<file path="src/rtl/pipeline_sequencer_if.sv">
// Control/status bundle between the sequencer (slave) and whatever drives its requests (master).
interface pipeline_sequencer_if;
    logic       start_i;
    logic       stop_i;
    logic       locked_i;
    logic       cap_en_o;
    logic       acq_en_o;
    logic       cor_en_o;
    logic       ready_o;
    logic       fault_o;
    logic [2:0] state_o;

    modport master (
        output start_i, stop_i, locked_i,
        input  cap_en_o, acq_en_o, cor_en_o, ready_o, fault_o, state_o
    );

    modport slave (
        input  start_i, stop_i, locked_i,
        output cap_en_o, acq_en_o, cor_en_o, ready_o, fault_o, state_o
    );
endinterface

</file>
<file path="src/rtl/pipeline_sequencer.sv">
// Brings capture, acquisition and correlator stages up in order and down in reverse.
// Optional PLL lock monitor: define TART_LOCK_MONITOR_EN.
module pipeline_sequencer #(
    parameter int unsigned SETTLE_CYCLES = 16,
    parameter int unsigned CAP_TO_ACQ    = 8,
    parameter int unsigned ACQ_TO_COR    = 8,
    parameter int unsigned DRAIN_CYCLES  = 4,
    parameter int unsigned CW            = 8
) (
    input logic                 clock,
    input logic                 reset,
    pipeline_sequencer_if.slave bus
);

    typedef enum logic [2:0] {
        IDLE    = 3'd0,
        SETTLE  = 3'd1,
        CAPTURE = 3'd2,
        ACQUIRE = 3'd3,
        RUN     = 3'd4,
        DRAIN   = 3'd5
    } state_e;

    // Counters hold gap-1 so a state lasts exactly its parameter in cycles.
    localparam logic [CW-1:0] SETTLE_LD = CW'(SETTLE_CYCLES - 1);
    localparam logic [CW-1:0] CAP_LD    = CW'(CAP_TO_ACQ - 1);
    localparam logic [CW-1:0] ACQ_LD    = CW'(ACQ_TO_COR - 1);
    localparam logic [CW-1:0] DRAIN_LD  = CW'(DRAIN_CYCLES - 1);

    state_e        state_q, state_d;
    logic [CW-1:0] cnt_q, cnt_d;
    logic          cap_q, acq_q, cor_q, rdy_q;
    logic          lock_ok, lock_lost;
    logic          fault_q, fault_d;

`ifdef TART_LOCK_MONITOR_EN
    assign lock_ok   = bus.locked_i;
    assign lock_lost = (state_q != IDLE) && !bus.locked_i;
`else
    logic unused_locked;
    assign unused_locked = bus.locked_i;
    assign lock_ok       = 1'b1;
    assign lock_lost     = 1'b0;
`endif

    // NOTE: every variable gets a default before the case so no latch is inferred.
    always_comb begin
        state_d = state_q;
        cnt_d   = cnt_q;
        fault_d = fault_q;
        unique case (state_q)
            IDLE: begin
                if (bus.start_i && !bus.stop_i && lock_ok) begin
                    state_d = SETTLE;
                    cnt_d   = SETTLE_LD;
                    fault_d = 1'b0;
                end
            end
            SETTLE, CAPTURE, ACQUIRE: begin
                if (bus.stop_i) begin
                    state_d = cap_q ? DRAIN : IDLE;
                    cnt_d   = cap_q ? DRAIN_LD : '0;
                end else if (cnt_q == '0) begin
                    state_d = (state_q == SETTLE)  ? CAPTURE :
                              (state_q == CAPTURE) ? ACQUIRE : RUN;
                    cnt_d   = (state_q == SETTLE)  ? CAP_LD :
                              (state_q == CAPTURE) ? ACQ_LD : '0;
                end else begin
                    cnt_d = cnt_q - 1'b1;
                end
            end
            RUN: begin
                if (bus.stop_i) begin
                    state_d = DRAIN;
                    cnt_d   = DRAIN_LD;
                end
            end
            DRAIN: begin
                if (cnt_q == '0) state_d = IDLE;
                else             cnt_d   = cnt_q - 1'b1;
            end
            default: begin
                state_d = IDLE;
                cnt_d   = '0;
            end
        endcase
        if (lock_lost) begin
            state_d = IDLE;
            cnt_d   = '0;
            fault_d = 1'b1;
        end
    end

    // NOTE: sequential state uses non-blocking assignments only.
    always_ff @(posedge clock or posedge reset) begin
        if (reset) begin
            state_q <= IDLE;
            cnt_q   <= '0;
            cap_q   <= 1'b0;
            acq_q   <= 1'b0;
            cor_q   <= 1'b0;
            rdy_q   <= 1'b0;
        end else begin
            state_q <= state_d;
            cnt_q   <= cnt_d;
            cap_q   <= state_d inside {CAPTURE, ACQUIRE, RUN, DRAIN};
            acq_q   <= state_d inside {ACQUIRE, RUN};
            cor_q   <= (state_d == RUN);
            rdy_q   <= (state_d == RUN);
        end
    end

`ifdef TART_LOCK_MONITOR_EN
    always_ff @(posedge clock or posedge reset) begin
        if (reset) fault_q <= 1'b0;
        else       fault_q <= fault_d;
    end
`else
    assign fault_q = 1'b0;
    logic unused_fault_d;
    assign unused_fault_d = fault_d;
`endif

    assign bus.cap_en_o = cap_q;
    assign bus.acq_en_o = acq_q;
    assign bus.cor_en_o = cor_q;
    assign bus.ready_o  = rdy_q;
    assign bus.fault_o  = fault_q;
    assign bus.state_o  = state_q;

endmodule

</file>
<file path="src/flat_wrapper.sv">
// flat-port wrapper written by rule: the top's interface ports become plain ports
module pipeline_sequencer_flat 
#(
    parameter int unsigned SETTLE_CYCLES = 16,
    parameter int unsigned CAP_TO_ACQ    = 8,
    parameter int unsigned ACQ_TO_COR    = 8,
    parameter int unsigned DRAIN_CYCLES  = 4,
    parameter int unsigned CW            = 8
)
  (clock, reset, bus_start_i, bus_stop_i, bus_locked_i, bus_cap_en_o, bus_acq_en_o, bus_cor_en_o, bus_ready_o, bus_fault_o, bus_state_o);
  pipeline_sequencer_if bus_i ();
  input logic clock;
  input logic reset;
  input wire logic [$bits(bus_i.start_i)-1:0] bus_start_i;
  input wire logic [$bits(bus_i.stop_i)-1:0] bus_stop_i;
  input wire logic [$bits(bus_i.locked_i)-1:0] bus_locked_i;
  output wire logic [$bits(bus_i.cap_en_o)-1:0] bus_cap_en_o;
  output wire logic [$bits(bus_i.acq_en_o)-1:0] bus_acq_en_o;
  output wire logic [$bits(bus_i.cor_en_o)-1:0] bus_cor_en_o;
  output wire logic [$bits(bus_i.ready_o)-1:0] bus_ready_o;
  output wire logic [$bits(bus_i.fault_o)-1:0] bus_fault_o;
  output wire logic [$bits(bus_i.state_o)-1:0] bus_state_o;
  assign bus_i.start_i = bus_start_i;
  assign bus_i.stop_i = bus_stop_i;
  assign bus_i.locked_i = bus_locked_i;
  assign bus_cap_en_o = bus_i.cap_en_o;
  assign bus_acq_en_o = bus_i.acq_en_o;
  assign bus_cor_en_o = bus_i.cor_en_o;
  assign bus_ready_o = bus_i.ready_o;
  assign bus_fault_o = bus_i.fault_o;
  assign bus_state_o = bus_i.state_o;
  pipeline_sequencer #(.SETTLE_CYCLES(SETTLE_CYCLES), .CAP_TO_ACQ(CAP_TO_ACQ), .ACQ_TO_COR(ACQ_TO_COR), .DRAIN_CYCLES(DRAIN_CYCLES), .CW(CW)) u_core (.clock(clock), .reset(reset), .bus(bus_i));
endmodule
</file>
<file path="config.mk">
export PLATFORM = asap7
export DESIGN_NAME = pipeline_sequencer_flat
export DESIGN_NICKNAME = d
export VERILOG_FILES = /design/src/rtl/pipeline_sequencer_if.sv /design/src/rtl/pipeline_sequencer.sv /design/src/flat_wrapper.sv
export SDC_FILE = /design/constraint.sdc
export NUM_CORES = 1
export LEC_CHECK = 0
export ABC_AREA = 0
export BUFFER_PORTS_ARGS = -buffer_cell BUFx2_ASAP7_75t_R
export CAP_MARGIN = 20
export CORE_AREA = 0.8 0.8 6.3 6.5
export CORNER = BC
export DETAILED_ROUTE_END_ITERATION = 8
export DIE_AREA = 0 0 7.1 7.3
export PLACE_DENSITY_LB_ADDON = 0.2
export SYNTH_ARGS = -nofsm -noshare
export SYNTH_HDL_FRONTEND = slang
export SYNTH_SLANG_ARGS = --single-unit
</file>
<file path="constraint.sdc">
# times in ps, capacitances in fF
create_clock -name clock -period 220 [get_ports clock]
set_clock_uncertainty 10 [all_clocks]
set_input_delay 44 -clock clock [delete_from_list [all_inputs] [get_ports clock]]
set_output_delay 44 -clock clock [all_outputs]
set_load 1 [all_outputs]
</file>
==> out/metrics.cfg, run 1 <==
[sta]
slew_violations = 0
final.setup.tns_ps = 0
relSlewSlack = 0.730
hold_viol = 0
max_freq_mhz = 4850
post-route-period-util = 0.937
min_period_ps = 206
rsz0062_at_grt = no
tightest_slew_ps = 86.3
finalSetupViolCount = 0

[floorplan]
core_area_sq_um = 30.9
dieWidth_um = 7.10
rows = 21
die_h_um = 7.30
die_area_sq_um = 51.8
start_util = 0.445
ioPinCount = 13

[global_routing]
gr-max-usage-layer = M2
grt_overflow_total = 0
use_m4 = 0.0114
grt_max_degree = 15
grt_pass1_wl_um = 388
grt_use_m3 = 0.122
grt_use_m2 = 0.131
grt_pass1_vias = 924
grt.total_usage = 0.0596

[cells_and_area]
antennaDiodeCount = 0
areaGrowthSynthToFinish_pct = 20.4
drive_gt1_frac = 0.344
finalInstanceArea_sq_um = 16.5
nets = 138

[clock_tree]
postCtsSetupBuffers = 0
clkTransAtPathRegs_ps = 18
cts_root_buf = BUFx2
post_cts_resized = 0
clock_sinks = 14
cts_tree = done
htree_levels = 1
cts_buffers = 3
postCtsHoldBufs = 0
insertion_delay_ps = 31
clockBufferDepth = 2

[critical_path]
crit_type = reg2reg
rr_startpoint = u_core.cnt_q[3]
required_ps = 236
startpoint_type = flip-flop
crit_fanout = 10
cp.arrival_ps = 223
setup.worst_path.end_class = flip-flop
r2r_end = u_core.cnt_q[2]
rr_worst_depth = 5
startpoint = u_core.cnt_q[3]
r2r_setup_slack_ps = 14

[synthesis]
syn_inst = 104
synth_warnings = 1
synthArstFlopShare = 1.00
synth.cell_area_sq_um = 13.7
ys_ff_latch = 14
synth_ff_type = DFFASRHQNx1
synth.avg_cell_area_sq_um = 0.132
seq_area_frac_synth = 0.386
synth_cell_types = 34

[routing]
vias = 994
first_iter_violations = 25
drc_errors = 0
wl_per_cell_um = 1.34
drtPass1Iterations = 3
ant_nets = 0
viasPerCell = 5.75
wirelength_um = 231

[placement]
port_buffers = 10
gp_congestion = 0.503
placed_cell_area_sq_um = 16.3
dp_hpwl_um = 187

[pwr]
power_density_nw_per_um2 = 7230
ir_worst_vdd_mv = 3.66
power_leakage_nw = 10.4

[flow_run]
drv_cap = 0

[status]
status = complete, no violations

[hold_path]
hold_class = in2async

[synth_stat cells (3+ instances only)]
library cell	count	area (sq um)
AND3x1	7	0.612
OA21x2	5	0.510
OR3x2	3	0.306
NAND2x1	9	0.787
AOI21x1	5	0.583
INVx1	13	0.569
AND2x2	5	0.437
AO21x1	8	0.700
DFFASRHQNx1	14	5.31
[flip-flops by register name, summed over array words and instances (netlist names)]
register and count:
u_core.bus.state_o 3, u_core.cnt_q 8, u_core.bus.cor_en_o 1, u_core.bus.acq_en_o 1
u_core.bus.cap_en_o 1
[power breakdown]
part / internal [mW] / switching (mW)
combinational: 0.00112 / 0.00554
clock: 0.0185 / 0.0291
sequential: 0.0652 / 0
[per-layer routing]
| metal | vias up | routed length [um] |
|---|---|---|
| M3 | 38 | 116 |
| M7 | - | 0 |
| M4 | 8 | 10 |
| M1 | 400 | - |
| M5 | 0 | 7 |
| M6 | 0 | 0 |
| M2 | 548 | 97 |
[cells by family (layout without fill, tap and decap cells)]
| family | count (synthesis) | after routing | share of synthesized area |
|---|---|---|---|
| xor+xnor | 1 | 1 | 0.0117 |
| other cells | 2 | 15 | 0.00636 |
| flops | 14 | 14 | 0.386 |
| simple gates | 38 | 38 | 0.268 |
| buf+inv | 20 | 34 | 0.0838 |
| compound gates | 29 | 29 | 0.244 |
[worst max path at each step]
stage                      endpoint  slack [ps]
global route        u_core.cnt_q[3]           8
global placement    u_core.cnt_q[3]          16
detailed placement  u_core.cnt_q[3]          16
finish              u_core.cnt_q[2]          14
CTS                 u_core.cnt_q[1]          15
floorplan           u_core.cnt_q[3]          20
[cells in the final DEF (no fill, tap or decap)]
cell type	netlist	final
AND2x2	5	5
AND2x4	2	2
AND3x1	7	7
AND4x1	1	1
AND4x2	2	2
AO21x1	8	8
AO221x2	1	1
AO222x2	1	1
AO22x1	2	2
AO32x1	1	1
AOI21x1	5	5
AOI22x1	2	2
BUFx2	2	13
BUFx3	2	6
DFFASRHQNx1	14	14
INVx1	13	13
INVx2	2	2
NAND2x1	9	9
NAND3x1	1	1
NOR2x1	2	2
OA211x2	1	1
OA21x2	5	5
OA222x2	1	1
OA22x2	1	1
OAI21x1	1	1
OR2x2	1	1
OR3x1	2	2
OR3x2	3	3
OR4x1	2	2
OR5x1	1	1
TIEHIx1	1	14
TIELOx1	1	1
XOR2x2	1	1
[layout make-up]
cell class | count | area, sq um
clock buffer | 3 | 0.219
fill | 192 | 14.4
inverter | 15 | 0.685
multi-input combinational | 68 | 7.20
sequential | 14 | 5.31
tap | 42 | 1.22
tie | 15 | 0.656
timing repair buffer | 16 | 1.25
[critical path: stages, from the launching register on]
cell and delay [ps]:
DFFASRHQNx1 52, AND4x2 33, AND2x4 22, AOI22x1 29, AND2x4 24, AO222x2 30
[per-stage QoR]
| step | cells | setup WS, ps | power, mW | utilization | hold slack [ps] |
|---|---|---|---|---|---|
| floorplan | 117 | 20.5 | 0.0720 | - | 25.3 |
| global placement | 170 | 16.5 | 0.0737 | 0.528 | 27.8 |
| detailed placement | 170 | 16.0 | 0.0737 | 0.528 | 27.6 |
| CTS | 173 | 15.3 | 0.121 | 0.535 | 20.3 |
| global route | 173 | 7.85 | 0.124 | 0.535 | 21.8 |
| finish | 173 | 13.9 | 0.120 | 0.535 | 19.8 |
Power figures use the tool's default switching activity.
==> inputs of run 2 (changes only) <==
ABC_AREA = 1   (was 0)
CORE_AREA = 0.8 0.8 6.8 7   (was 0.8 0.8 6.3 6.5)
DIE_AREA = 0 0 7.6 7.8   (was 0 0 7.1 7.3)
HOLD_SLACK_MARGIN = 8.0   (was default)
==> out/metrics.cfg, run 2 <==
[status]
status = complete, no violations

[sta]
post-route-period-util = 0.952  ; +0.0148
slew_violations = 0  ; unchanged
max_freq_mhz = 4780  ; -1.6%
tightest_slew_ps = 86.2  ; -0.144 ps
relSlewSlack = 0.731  ; about the same
finalSetupViolCount = 0  ; unchanged
min_period_ps = 209  ; +3.26 ps
whs_ps = 18.1  ; -1.64 ps
rsz0062_at_grt = no
hold_viol = 0  ; unchanged
final.setup.tns_ps = 0  ; unchanged

[critical_path]
startpoint_type = flip-flop
cpMaxStageDelayCell = DFFASRHQNx1
crit_path_frequent_cell = NAND2x2
rr_worst_depth = 7  ; +2
startpoint = u_core.bus.state_o[2]
crit_type = reg2reg
setup.worst_path.end_class = flip-flop
rr_startpoint = u_core.bus.state_o[2]
required_ps = 228  ; -8 ps
r2r_setup_slack_ps = 11  ; -3 ps
r2r_end = u_core.cnt_q[5]
cp.arrival_ps = 218  ; -5 ps
crit_fanout = 9  ; -1
crit_path_max_incr_delay_ps = 65  ; +13 ps
crit_path_cell_trace = INVx4, NAND3x1, INVx1, NAND2x2, NAND2x2, BUFx3, OAI21x1

[synthesis]
ys_ff_latch = 14  ; unchanged
syn_inst = 127  ; +22%
seq_area_frac_synth = 0.321  ; -0.0650
synth.cell_area_sq_um = 16.5  ; +20%
synthArstFlopShare = 1.00  ; unchanged
netlist.area_leader.share = 0.321  ; -0.0650
synth_largest_area_cell = DFFASRHQNx1
synth_fa_ha_area_frac = 0  ; unchanged
synth_warnings = 1  ; unchanged
synthSimpleGateAreaFrac = 0.298  ; +0.0298
synth_cell_types = 28  ; -18%
synth_compound_area_frac = 0.246  ; +0.00213
synth-xor-area-share = 0.0291  ; +0.0174
synth.area.top_cells = DFFASRHQNx1 32%, OAI21x1 9.9%, AOI21x1 7.8%, NAND2x1 6.9%, NOR2x1 6.9%
synth_ff_type = DFFASRHQNx1
synth_commonest_cells = 15 x INVx1, 14 x DFFASRHQNx1, 14 x OAI21x1
synth_comb_area_leader = simple AND/OR/NAND/NOR gates
synth.avg_cell_area_sq_um = 0.130  ; -1.5%
synth_most_common_cell = INVx1

[clock_tree]
clkTransAtPathRegs_ps = 19  ; about the same
clock_sinks = 14  ; unchanged
postCtsSetupBuffers = 0  ; unchanged
postCtsHoldBufs = 0  ; unchanged
post_cts_resized = 0  ; unchanged
insertion_delay_ps = 32  ; about the same
cts_tree = done
cts_root_buf = BUFx2
htree_levels = 1  ; unchanged
cts_buffers = 3  ; unchanged
clockBufferDepth = 2  ; unchanged

[pwr]
ir_worst_vdd_mv = 10.0  ; +170%
power_leakage_nw = 10.5  ; +0.87%
power.total_uw = 816  ; +580%
power_density_nw_per_um2 = 40900  ; +470%

[routing]
viasPerCell = 5.43  ; -5.5%
first_iter_violations = 13  ; -48%
wl_per_cell_um = 1.28  ; -4.2%
drtPass1Iterations = 2  ; -1
ant_nets = 0  ; unchanged
vias = 1108  ; +11%
wirelength_um = 261  ; +13%
drc_errors = 0  ; unchanged

[cells_and_area]
antennaDiodeCount = 0  ; unchanged
fillers = 215  ; +12%
largest_reg_flops = 8  ; unchanged
final_common_cell = INVx1
areaGrowthSynthToFinish_pct = 20.6
mostFrequentLayoutCells = 15 x INVx1, 14 x OAI21x1, 14 x DFFASRHQNx1, 14 x TIEHIx1
top_register = u_core.cnt_q
nets = 166  ; +20%
drive_gt1_frac = 0.300  ; -0.0435

[placement]
dp_hpwl_um = 222  ; +18%
port_buffers = 10  ; unchanged
gp_congestion = 0.483  ; -4.0%

[hold_path]
hold_class = in2async

[global_routing]
grt_overflow_total = 0  ; unchanged
grt_pass1_wl_um = 465  ; +20%
grt_max_degree = 15  ; unchanged
grt_pass1_vias = 1078  ; +17%
grt.total_usage = 0.0624  ; +0.00271

[floorplan]
start_util = 0.469  ; +0.0240
die_area_sq_um = 59.3  ; +14%
ioPinCount = 13  ; unchanged
rows = 22  ; +4.8%
die_h_um = 7.80  ; +6.8%
dieWidth_um = 7.60  ; +7.0%
core_area_sq_um = 35.3  ; +14%

[flow_run]
drv_cap = 0  ; unchanged

[run 2: how the worst max path moves through the flow]
stage	endpoint	slack, ps	cells past startpoint
final	u_core.cnt_q[5]	11	7
after global routing	u_core.cnt_q[5]	2	7
after CTS	u_core.cnt_q[5]	11	6
after detailed placement	u_core.cnt_q[5]	15	6
after global placement	u_core.cnt_q[5]	17	6
after floorplan	u_core.cnt_q[0]	3	9
[run 2: cells by family (layout without fill, tap and decap cells)]
group | after synthesis | count (layout)
xor gates and xnor gates | 3 | 3
other | 2 | 15
DFF | 14 | 14
and+or+nand+nor | 47 | 47
AOI/OAI and AO/OA | 36 | 36
buffers and inverters | 25 | 45
[run 2: area by class of cell]
type / count / area [sq um] / share of cell area
repair buffers: 23 / 1.92 / 0.0965
tie cells: 15 / 0.656 / 0.0329
multi-input cells: 86 / 9.48 / 0.475
clock buffers: 4 / 0.394 / 0.0197
flip-flops and latches: 14 / 5.31 / 0.266
inverters: 18 / 0.904 / 0.0453
well taps: 44 / 1.28 / 0.0643
[run 2: report_power, final]
group | total (mW) | leakage [nW] | internal [mW] | switching, mW
clock network | 0.0707 | 0.283 | 0.0387 | 0.0320
logic | 0.556 | 8.63 | 0.239 | 0.317
registers | 0.190 | 1.55 | 0.146 | 0.0441
total | 0.816 | 10.5 | 0.423 | 0.393
[run 2: through the flow]
stage / setup slack (ps) / instance area [sq um] / instances / util
after floorplan: 3.40 / 17.1 / 140 / -
after global placement: 16.6 / 19.6 / 200 / 0.554
after detailed placement: 15.1 / 19.6 / 200 / 0.554
after CTS: 11.1 / 19.9 / 204 / 0.565
after global routing: 1.81 / 19.9 / 204 / 0.565
final: 10.6 / 19.9 / 204 / 0.565
[run 2: routing by layer]
metal  wire, um  track usage  part of all wire  up-vias
M1            -            -                 -      451
M2          107        0.139              0.41      615
M3          134        0.127              0.51       33
M4           14       0.0168             0.054        9
M5            5       0.0197             0.019        0
M6            0            0                 0        0
M7            0            0                 0        -
[run 2: worst max-delay path, delay by kind of cell (launching register included)]
family                 cells  cell delay, ps
AO/OA/AOI/OAI              1              10
buffers and inverters      3              53
flip-flops                 1              65
AND/OR/NAND/NOR            3              55
==> inputs of run 3 (changes only) <==
GPL_ROUTABILITY_DRIVEN = 0   (was default)
PLACE_DENSITY = 0.78   (was default)
PLACE_DENSITY_LB_ADDON = default   (was 0.2)
==> out/metrics.cfg, run 3 (synthesis gave the netlist of run 2 again) <==
[cells_and_area]
instances_no_fill = 212  ; +3.9%
areaGrowthSynthToFinish_pct = 24.7
mostFrequentLayoutCells = 20 x BUFx3, 15 x INVx1, 14 x OAI21x1, 14 x DFFASRHQNx1, 14 x TIEHIx1
drive_gt1_frac = 0.333  ; +0.0333
top_register = u_core.cnt_q
largest_reg_flops = 8  ; unchanged
antennaDiodeCount = 0  ; unchanged
nets = 175  ; +5.4%
final_common_cell = BUFx3

[clock_tree]
cts_buffers = 3  ; unchanged
clockBufferDepth = 2  ; unchanged
clock_sinks = 14  ; unchanged
cts_tree = done
postCtsHoldBufs = 0  ; unchanged
post_cts_resized = 0  ; unchanged
clkTransAtPathRegs_ps = 20  ; about the same
cts_root_buf = BUFx2
htree_levels = 1  ; unchanged
postCtsSetupBuffers = 0  ; unchanged
insertion_delay_ps = 32  ; about the same

[floorplan]
die_area_sq_um = 59.3  ; unchanged
ioPinCount = 13  ; unchanged
rows = 22  ; unchanged
start_util = 0.469  ; unchanged
dieWidth_um = 7.60  ; unchanged
die_h_um = 7.80  ; unchanged
core_area_sq_um = 35.3  ; unchanged

[routing]
ant_nets = 0  ; unchanged
routed.top_layer = M5
wl_m2_um = 105  ; -1.9%
wl_m3_um = 148  ; +10%
wirelength_um = 280  ; +7.3%
wl_per_cell_um = 1.32  ; +3.2%
vias = 1148  ; +3.6%
viasPerCell = 5.42  ; -0.30%
drtPass1Iterations = 2  ; unchanged
first_iter_violations = 35  ; +22
drc_errors = 0  ; unchanged
wl_m4_um = 15  ; +7.1%

[pwr]
ir_worst_vdd_mv = 8.62  ; -14%
power_density_nw_per_um2 = 41200  ; +0.67%
power_leakage_nw = 11.1  ; +5.8%
power.total_uw = 849  ; +4.1%

[sta]
relSlewSlack = 0.729  ; -0.00112
setup_slack_ps = 13.1  ; +2.52 ps
final.setup.tns_ps = 0  ; unchanged
post-route-period-util = 0.940  ; -0.0114
rsz0062_at_grt = no
tightest_slew_ps = 86.6  ; +0.359 ps
hold_viol = 0  ; unchanged
whs_ps = 18.9  ; +0.832 ps
min_period_ps = 207  ; -2.52 ps
slew_violations = 0  ; unchanged
max_freq_mhz = 4830  ; +1.2%
finalSetupViolCount = 0  ; unchanged

[hold_path]
hold_class = in2async

[critical_path]
startpoint_type = flip-flop
rr_worst_depth = 6  ; -1
r2r_setup_slack_ps = 13  ; +3 ps
crit_buf_inv = 1  ; -2
crit_path_cell_trace = NAND2x1, NOR2x1, AOI22x1, NAND2x2, BUFx3, OAI21x1
crit_fanout = 9  ; unchanged
required_ps = 229  ; about the same
crit_type = reg2reg
setup.worst_path.end_class = flip-flop
crit_path_max_incr_delay_ps = 57  ; -8 ps
r2r_end = u_core.cnt_q[5]
startpoint = u_core.bus.state_o[1]
rr_startpoint = u_core.bus.state_o[1]
cpMaxStageDelayCell = DFFASRHQNx1
cp.arrival_ps = 216  ; -2 ps
crit_family = simple AND/OR/NAND/NOR gates

[global_routing]
grt_max_degree = 15  ; unchanged
grt.total_usage = 0.0654  ; +0.00303
grt_overflow_total = 0  ; unchanged
grt_pass1_wl_um = 493  ; +6.0%
grt_pass1_vias = 1148  ; +6.5%

[placement]
pre_cts_ws_ps = 8.85  ; -6.20 ps
dp_hpwl_um = 226  ; +2.1%
place_inst = 198  ; -1.0%
port_buffers = 10  ; unchanged

[flow_run]
drv_cap = 0  ; unchanged

[status]
status = complete, no violations

run 3: metal layers:
| layer | track usage | up-vias |
|---|---|---|
| M5 | 0.0258 | 0 |
| M7 | 0 | - |
| M2 | 0.131 | 631 |
| M1 | - | 468 |
| M4 | 0.0133 | 10 |
| M3 | 0.147 | 39 |
| M6 | 0 | 0 |
run 3: cell type report:
class	count	area, sq um
tap	44	1.28
timing repair buffer	32	2.77
tie	15	0.656
sequential	14	5.31
fill	192	14.7
inverter	18	0.904
clock buffer	3	0.219
multi-input combinational	86	9.48
run 3: per-stage QoR:
stage | utilization | instance area, sq um
after floorplan | - | 17.1
after global placement | 0.548 | 19.3
after detailed placement | 0.548 | 19.3
after CTS | 0.554 | 19.5
after global routing | 0.584 | 20.6
final | 0.584 | 20.6
run 3: where the power goes:
group          internal [mW]  switching [mW]  leakage [nW]
registers              0.146          0.0320          1.55
logic                  0.281           0.341          9.39
clock network         0.0186          0.0310         0.130
total                  0.445           0.404          11.1
run 3: how the worst max path moves through the flow:
stage | to | cells after the start | slack [ps]
2_1_floorplan | u_core.cnt_q[0] | 9 | 3
3_3_place_gp | u_core.cnt_q[2] | 6 | 11
3_5_place_dp | u_core.cnt_q[6] | 7 | 9
4_1_cts | u_core.cnt_q[6] | 7 | 6
5_1_grt | u_core.cnt_q[5] | 6 | 5
6_report | u_core.cnt_q[5] | 6 | 13
run 3: worst register-to-register path, stage by stage (launching register included):
cell and delay [ps]:
DFFASRHQNx1 57, NAND2x1 29, NOR2x1 20, AOI22x1 26, NAND2x2 21, BUFx3 22, OAI21x1 10
